--- config.mk ---
export PLATFORM = asap7
export DESIGN_NAME = uart_fft_loader
export DESIGN_NICKNAME = d
export VERILOG_FILES = /design/src/rtl/uart_fft_loader.sv
export SDC_FILE = /design/constraint.sdc
export NUM_CORES = 1
export LEC_CHECK = 0
export BUFFER_PORTS_ARGS = -buffer_cell BUFx2_ASAP7_75t_R
export CORE_ASPECT_RATIO = 1.4
export CORE_MARGIN = 1.5
export CORE_UTILIZATION = 56
export CORNER = TC
export DETAILED_ROUTE_END_ITERATION = 16
export PLACE_DENSITY = 0.81
export SETUP_SLACK_MARGIN = 50.0
export SYNTH_ARGS = -nofsm -noshare
export SYNTH_HDL_FRONTEND = slang
export SYNTH_SLANG_ARGS = --single-unit
--- constraint.sdc ---
# times in ps, capacitances in fF
create_clock -name clk_uart -period 330 [get_ports clk_uart]
set_input_delay 33 -clock clk_uart [delete_from_list [all_inputs] [get_ports clk_uart]]
set_output_delay 33 -clock clk_uart [all_outputs]
set_load 1 [all_outputs]
--- src/rtl/uart_fft_loader.sv ---
// Assembles LSB-first 16-bit samples from a UART byte stream into FFT input memory writes.
// A frame is HEADER followed by 2*N_POINTS data bytes; stalls between bytes abort the frame.
module uart_fft_loader #(
   parameter int unsigned N_POINTS = 8,
   parameter int unsigned TIMEOUT  = 1024,
   parameter logic [7:0]  HEADER   = 8'hA5
) (
   input  logic                        clk_uart,
   input  logic                        rst_n,
   input  logic [7:0]                  byte_i,
   input  logic                        byte_valid_i,
   input  logic                        fft_ready_i,
   output logic [15:0]                 sample_o,
   output logic [$clog2(N_POINTS)-1:0] sample_idx_o,
   output logic                        sample_we_o,
   output logic                        frame_done_o,
   output logic                        err_o,
   output logic                        busy_o
);

   localparam int unsigned IW = $clog2(N_POINTS);
   localparam int unsigned CW = (TIMEOUT > 1) ? $clog2(TIMEOUT) : 1;
   localparam logic [IW-1:0] LAST_IDX = IW'(N_POINTS - 1);
   localparam logic [CW-1:0] LAST_CNT = CW'(TIMEOUT - 1);

   typedef enum logic [2:0] {StIdle, StLo, StHi, StWrite, StDone} state_t;

   state_t        state, next_state;
   logic [IW-1:0] idx, next_idx;
   logic [CW-1:0] tmo_cnt, next_tmo_cnt;
   logic [15:0]   sample, next_sample;

   always_ff @(posedge clk_uart) begin
      if (!rst_n) begin
         state   <= StIdle;
         idx     <= '0;
         tmo_cnt <= '0;
         sample  <= '0;
      end else begin
         state   <= next_state;
         idx     <= next_idx;
         tmo_cnt <= next_tmo_cnt;
         sample  <= next_sample;
      end
   end

   always_comb begin
      next_state   = state;
      next_idx     = idx;
      next_tmo_cnt = tmo_cnt;
      next_sample  = sample;
      sample_we_o  = 1'b0;
      frame_done_o = 1'b0;
      err_o        = 1'b0;

      case (state)
         StIdle: begin
            if (byte_valid_i && (byte_i == HEADER)) begin
               next_state   = StLo;
               next_tmo_cnt = '0;
            end
         end
         StLo, StHi: begin
            // A byte in the expiry cycle takes priority over the timeout.
            if (byte_valid_i) begin
               next_tmo_cnt = '0;
               if (state == StLo) begin
                  next_sample[7:0] = byte_i;
                  next_state       = StHi;
               end else begin
                  next_sample[15:8] = byte_i;
                  next_state        = StWrite;
               end
            end else if (tmo_cnt == LAST_CNT) begin
               err_o        = 1'b1;
               next_idx     = '0;
               next_tmo_cnt = '0;
               next_state   = StIdle;
            end else begin
               next_tmo_cnt = tmo_cnt + 1'b1;
            end
         end
         StWrite: begin
            if (byte_valid_i) begin
               err_o      = 1'b1;
               next_idx   = '0;
               next_state = StIdle;
            end else begin
               sample_we_o = 1'b1;
               if (fft_ready_i) begin
                  if (idx == LAST_IDX) begin
                     next_state = StDone;
                  end else begin
                     next_idx     = idx + 1'b1;
                     next_tmo_cnt = '0;
                     next_state   = StLo;
                  end
               end
            end
         end
         StDone: begin
            frame_done_o = 1'b1;
            next_idx     = '0;
            next_state   = StIdle;
         end
         default: begin
            next_idx   = '0;
            next_state = StIdle;
         end
      endcase
   end

   assign sample_o     = sample;
   assign sample_idx_o = idx;
   assign busy_o       = (state != StIdle);

endmodule

==> results of run 1 <==
-- routing by layer --
layer	GRT usage (%)	vias up
M5	2.52	0
M3	14.4	107
M7	0	-
M1	-	823
M6	0	0
M2	12.3	1058
M4	2.95	27
-- area by class of cell --
| type | instances | area (sq um) | share of cell area, % |
|---|---|---|---|
| multi-input combinational | 133 | 14.1 | 45.1 |
| clock buffer | 7 | 0.598 | 1.91 |
| sequential | 32 | 9.33 | 29.8 |
| inverter | 33 | 1.46 | 4.65 |
| tap | 58 | 1.69 | 5.40 |
| clock inverter | 1 | 0.0729 | 0.233 |
| timing repair buffer | 51 | 4.04 | 12.9 |
-- kinds of logic (layout without fill, tap and decap cells) --
| logic type | Yosys count | in the layout | share of synthesized area (%) |
|---|---|---|---|
| and+or+nand+nor | 68 | 68 | 24.9 |
| AOI/OAI and AO/OA | 64 | 64 | 28.8 |
| buffers and inverters | 46 | 92 | 9.71 |
| DFF | 32 | 32 | 35.9 |
| xor gates and xnor gates | 1 | 1 | 0.618 |
-- how the worst max path moves through the flow --
stage | slack, ps | depth (start not counted) | endpoint
after floorplan | 49 | 6 | state[2]$_SDFFE_PN0P_
after global placement | 41 | 6 | err_o
after detailed placement | 39 | 6 | err_o
after CTS | 17 | 6 | err_o
after global routing | 7 | 6 | err_o
final | 17 | 6 | err_o
-- power by group --
group	total (mW)	leakage, nW	switching (mW)	internal [mW]
Sequential	0.154	7.04	0.00875	0.145
Clock	0.0681	0.691	0.0405	0.0276
Combinational	0.156	23.0	0.0818	0.0746
-- cell usage after synthesis, types with 3 or more instances --
| library cell | instances |
|---|---|
| INVx1 | 33 |
| NOR2x1 | 4 |
| OA211x2 | 18 |
| OR4x1 | 4 |
| OR2x2 | 4 |
| AND2x2 | 6 |
| AOI21x1 | 6 |
| AND3x1 | 13 |
| BUFx3 | 4 |
| OR3x1 | 3 |
| AOI22x1 | 4 |
| BUFx2 | 8 |
| AO21x1 | 16 |
| OAI21x1 | 4 |
| OA21x2 | 6 |
| AND4x1 | 4 |
| DFFHQNx1 | 32 |
| NAND2x1 | 20 |
-- flip-flops by register name (all words and copies together) (netlist names) --
name / flops
sample_idx_o: 3
state: 3
sample_o: 16
tmo_cnt: 10
-- cells in the final DEF, fill, tap and decap left out, types with 6 or more instances in the layout --
cell type,instances
OA21x2,6
BUFx3,17
AND3x1,12
BUFx2,38
INVx1,32
AND2x2,6
DFFHQNx1,32
AO21x1,15
NAND2x1,20
AOI21x1,6
OA211x2,18
-- what timing repair did --
item,4_1_cts,5_1_grt
setup endpoints to repair,3,4
pin swaps,2,6
gates resized for setup,1,5
setup buffers,5,3
hold buffers,0,0
==> results.yml, run 1 <==
critical_path:
  worst_setup_path_start_kind: "flop"
  ff2ff_setup_slack_ps: 38
  critPathMaxStageDelay_ps: 60
  critPathLaunch: "tmo_cnt[1]$_SDFFE_PN0P_"
  worstPathArrival_ps: 280
  critPathBufInv: 2
  path_class: "flop to output pin"
  crit_family: "simple AND/OR/NAND/NOR gates"
  reg2reg_to: "sample_idx_o[1]$_SDFFE_PN0P_"
  cp-end-kind: "output pin"
  r2r_start: "tmo_cnt[1]$_SDFFE_PN0P_"
  reg2regPathDepth: 7
  worst-path-max-fanout: 2
  cp_slowest_cell: "OR5x2"
  crit_chain: "OR5x2 -> OR3x2 -> INVx2 -> AND3x1 -> OA21x2 -> BUFx3"
  crit_required_ps: 297
grt:
  track_usage_pct: 6.64
  grt_max_degree: 19
  grt_pass1_vias: 1897
  gr-total-overflow: 0
  grt_pass1_wl_microns: 852
place:
  dp_slack_ps: 38.8
  io_buffers: 34
  dpl_cell_area_sq_um: 29.8
  dp_cells: 299
  dp_hpwl_microns: 398
  gp_congestion: 0.537
timing:
  slew_headroom_pct: 57.8
  whs_ps: 11.9
  final-max-slew-violation-count: 0
  worst_slack_ps: 16.8
  timing.final.crit_share_pct: 94.9
  fin_worst_skew_ps: 4.97
  setup_violations: 0
  setup_tns_ps: 0
  rsz0062_at_grt: "yes"
  hold_viol: 0
  worstMarginPinSlew_ps: 135
  min_period_ps: 313
  fmaxAchievable_mhz: 3190
clocking:
  clkSlewWorstSetupHoldPaths_ps: 33
  htreeDepth: 2
  numCtsBuffers: 5
  cts_max_path_buffers: 2
  cts_tree: "done"
  clock_sinks: 32
  clock_latency_ps: 51
  clockRootBuffer: "BUFx2"
power_and_ir_drop:
  p_per_area_nw_per_um2: 12100
  leakage_nw: 30.8
  ir_drop_v: 0.00511
  power_mw: 0.378
floorplan:
  initial_utilization_pct: 57.9
  fp.dieW_microns: 8.76
  die_h_microns: 11.1
  die_area_sq_um: 96.8
  ios: 35
  core_sq_um: 44.8
  num_rows: 29
route:
  finalWirelength_microns: 520
  m4_length_microns: 49
  drc: 0
  vias_per_cell: 6.40
  highest_layer: "M5"
  wl_per_cell_microns: 1.65
  initialDrtViolationCount: 40
  wl_m3_microns: 275
  ant_nets: 0
  m2_length_microns: 173
  num_vias: 2015
  drt-pass1-iter-count: 4
final_layout:
  fin_util_pct: 69.9
  finalInstanceArea_sq_um: 31.3
  drive_above_1_share_pct: 41.6
  nets: 268
  n_antenna_cell: 0
  final_cells: 315
  fillers: 256
  area_growth_pct: 20.7
synth:
  postSynthCellCount: 211
  synth_nets: 223
  yosys.area.top_type: "DFFHQNx1"
  yosys_warnings: 1
  ys_seq_area_share_pct: 35.9
  avgSynthCellArea_sq_um: 0.123
  ys_async_sr_fraction_pct: 0
  synth.distinct_cells: 36
  synthTopCellsByArea: "DFFHQNx1 (36%), OA211x2 (8.1%), NAND2x1 (6.7%)"
  ys_seq_elements: 32
  netlist_area_sq_um: 26.0
  synth_ff_type: "DFFHQNx1"
  synth_top_area_share_pct: 35.9
min_path:
  min_to: "sample_o[15]$_SDFFE_PN0P_"
  hold_class: "primary input to flop"
  hold_path_depth: 2
  hp-start: "byte_i[7]"
flow_run:
  cap_violations: 0
run_status:
  status: "completed"
No activity file was read; power rests on OpenSTA's default activity.
==> inputs of run 2 (changes only) <==
==> constraint.sdc (replaced) <==
# times in ps, capacitances in fF
create_clock -name clk_uart -period 330 [get_ports clk_uart]
set_input_delay 33 -clock clk_uart [delete_from_list [all_inputs] [get_ports clk_uart]]
set_output_delay 33 -clock clk_uart [all_outputs]
set_load 10 [all_outputs]
==> run 2 against run 1 <==
- sequential power about the same
- global-route usage up 0.072 points
- total power up 13%
- final area shrank 0.65%
==> results.yml, run 2 (synthesis results as in run 1) <==
run_status:
  status: "completed"
clocking:
  numCtsBuffers: 5
  cts_max_path_buffers: 2
  clkSlewWorstSetupHoldPaths_ps: 33
  htreeDepth: 2
  clockRootBuffer: "BUFx2"
  hold_buffers: 0
  cts_tree: "done"
  clock_latency_ps: 52
  clock_sinks: 32
place:
  dpl_cell_area_sq_um: 30.0
  dp_cells: 300
  dp_slack_ps: 34.7
  io_buffers: 34
  gp_congestion: 0.548
  dp_hpwl_microns: 405
critical_path:
  worst-path-max-fanout: 2
  cp-end-kind: "output pin"
  path_class: "flop to output pin"
  worst_setup_path_start_kind: "flop"
  worstPathArrival_ps: 284
  crit_required_ps: 297
power_and_ir_drop:
  p_per_area_nw_per_um2: 13700
  p_seq_share_pct: 36.1
  power_mw: 0.426
  pwr-share-comb_pct: 46.9
  p_int_mw: 0.250
  leakage_nw: 30.4
  ir_drop_v: 0.00670
  power_switching_mw: 0.176
  clkPwrFrac_pct: 17.0
  switching_share_pct: 41.2
final_layout:
  final_common_cell: "BUFx2"
  drive_above_1_share_pct: 40.6
  n_antenna_cell: 0
  final_cell_mix: "BUFx2 (38), INVx1 (32), DFFHQNx1 (32), NAND2x1 (20), OA211x2 (18)"
  final_cells: 312
  fin_util_pct: 69.5
  nets: 265
  area_growth_pct: 19.9
  finalInstanceArea_sq_um: 31.1
  largest_reg_flops: 16
route:
  m2_length_microns: 176
  initialDrtViolationCount: 34
  drc: 0
  num_vias: 2024
  vias_per_cell: 6.49
  finalWirelength_microns: 530
  wl_per_cell_microns: 1.70
  ant_nets: 0
  wl_m3_microns: 277
  drt-pass1-iter-count: 4
  m4_length_microns: 54
grt:
  gr-total-overflow: 0
  track_usage_pct: 6.72
  grt_pass1_vias: 1902
  grt_pass1_wl_microns: 844
  grt_max_degree: 22
min_path:
  hold_class: "primary input to flop"
floorplan:
  fp.dieW_microns: 8.76
  core_sq_um: 44.8
  ios: 35
  die_h_microns: 11.1
  num_rows: 29
  die_area_sq_um: 96.8
  initial_utilization_pct: 57.9
flow_run:
  cap_violations: 0
timing:
  setup_tns_ps: 0
  setup_violations: 0
  fmaxAchievable_mhz: 3160
  min_period_ps: 317
  final-max-slew-violation-count: 0
  worstMarginPinSlew_ps: 138
  fin_worst_skew_ps: 5.30
  worst_slack_ps: 13.1
  timing.final.crit_share_pct: 96.0
  hold_viol: 0
  whs_ps: 10.8
  slew_headroom_pct: 56.9
  rsz0062_at_grt: "yes"
-- run 2: cell types whose count changed in the layout (fill, tap and decap cells not counted), sizes merged --
| cell | delta |
|---|---|
| BUF | -3 |
-- run 2: what timing repair did --
item                       in CTS  in global routing
resized for setup               5                  0
setup endpoints to repair       3                  2
pin swaps                       2                  2
setup buffers                   4                  0
-- run 2: path summary, 6_finish.rpt --
kind	start	to	slack, ps	cells after the start
max	tmo_cnt[4]$_SDFFE_PN0P_	err_o	13	6
min	byte_i[7]	sample_o[7]$_SDFFE_PN0P_	11	2
max reg2reg	tmo_cnt[4]$_SDFFE_PN0P_	sample_idx_o[1]$_SDFFE_PN0P_	54	6
min reg2reg	tmo_cnt[9]$_SDFFE_PN0P_	tmo_cnt[9]$_SDFFE_PN0P_	52	1
-- run 2: routing by layer --
metal	part of all wire (%)	global-route usage [%]	vias to the layer above
M1	-	-	817
M2	33	12.7	1062
M3	52	14.3	116
M4	10	3.16	29
M5	4.0	2.47	0
M6	0	0	0
M7	0	0	-
-- run 2: power groups by stage --
| stage | Sequential, mW | Clock, mW | Combinational (mW) |
|---|---|---|---|
| after global placement | 0.159 | 0 | 0.197 |
| after CTS | 0.154 | 0.0723 | 0.200 |
| after floorplan | 0.162 | 0 | 0.164 |
| final | 0.154 | 0.0725 | 0.200 |
| after detailed placement | 0.160 | 0 | 0.198 |
| after global routing | 0.155 | 0.0753 | 0.207 |
-- run 2: layout make-up --
cell class                 count  area, sq um
multi-input combinational    133         14.1
fill                         228         13.7
sequential                    32         9.33
timing repair buffer          48         3.79
tap                           58         1.69
inverter                      33         1.47
clock buffer                   7        0.642
clock inverter                 1       0.0729
-- run 2: worst max-delay path, cell delays in order, from the launching register on --
cell and delay (ps):
DFFHQNx1 57, OR5x2 59, OR3x2 38, INVx1 10, AND3x1 24, OA21x2 22, BUFx6f 22
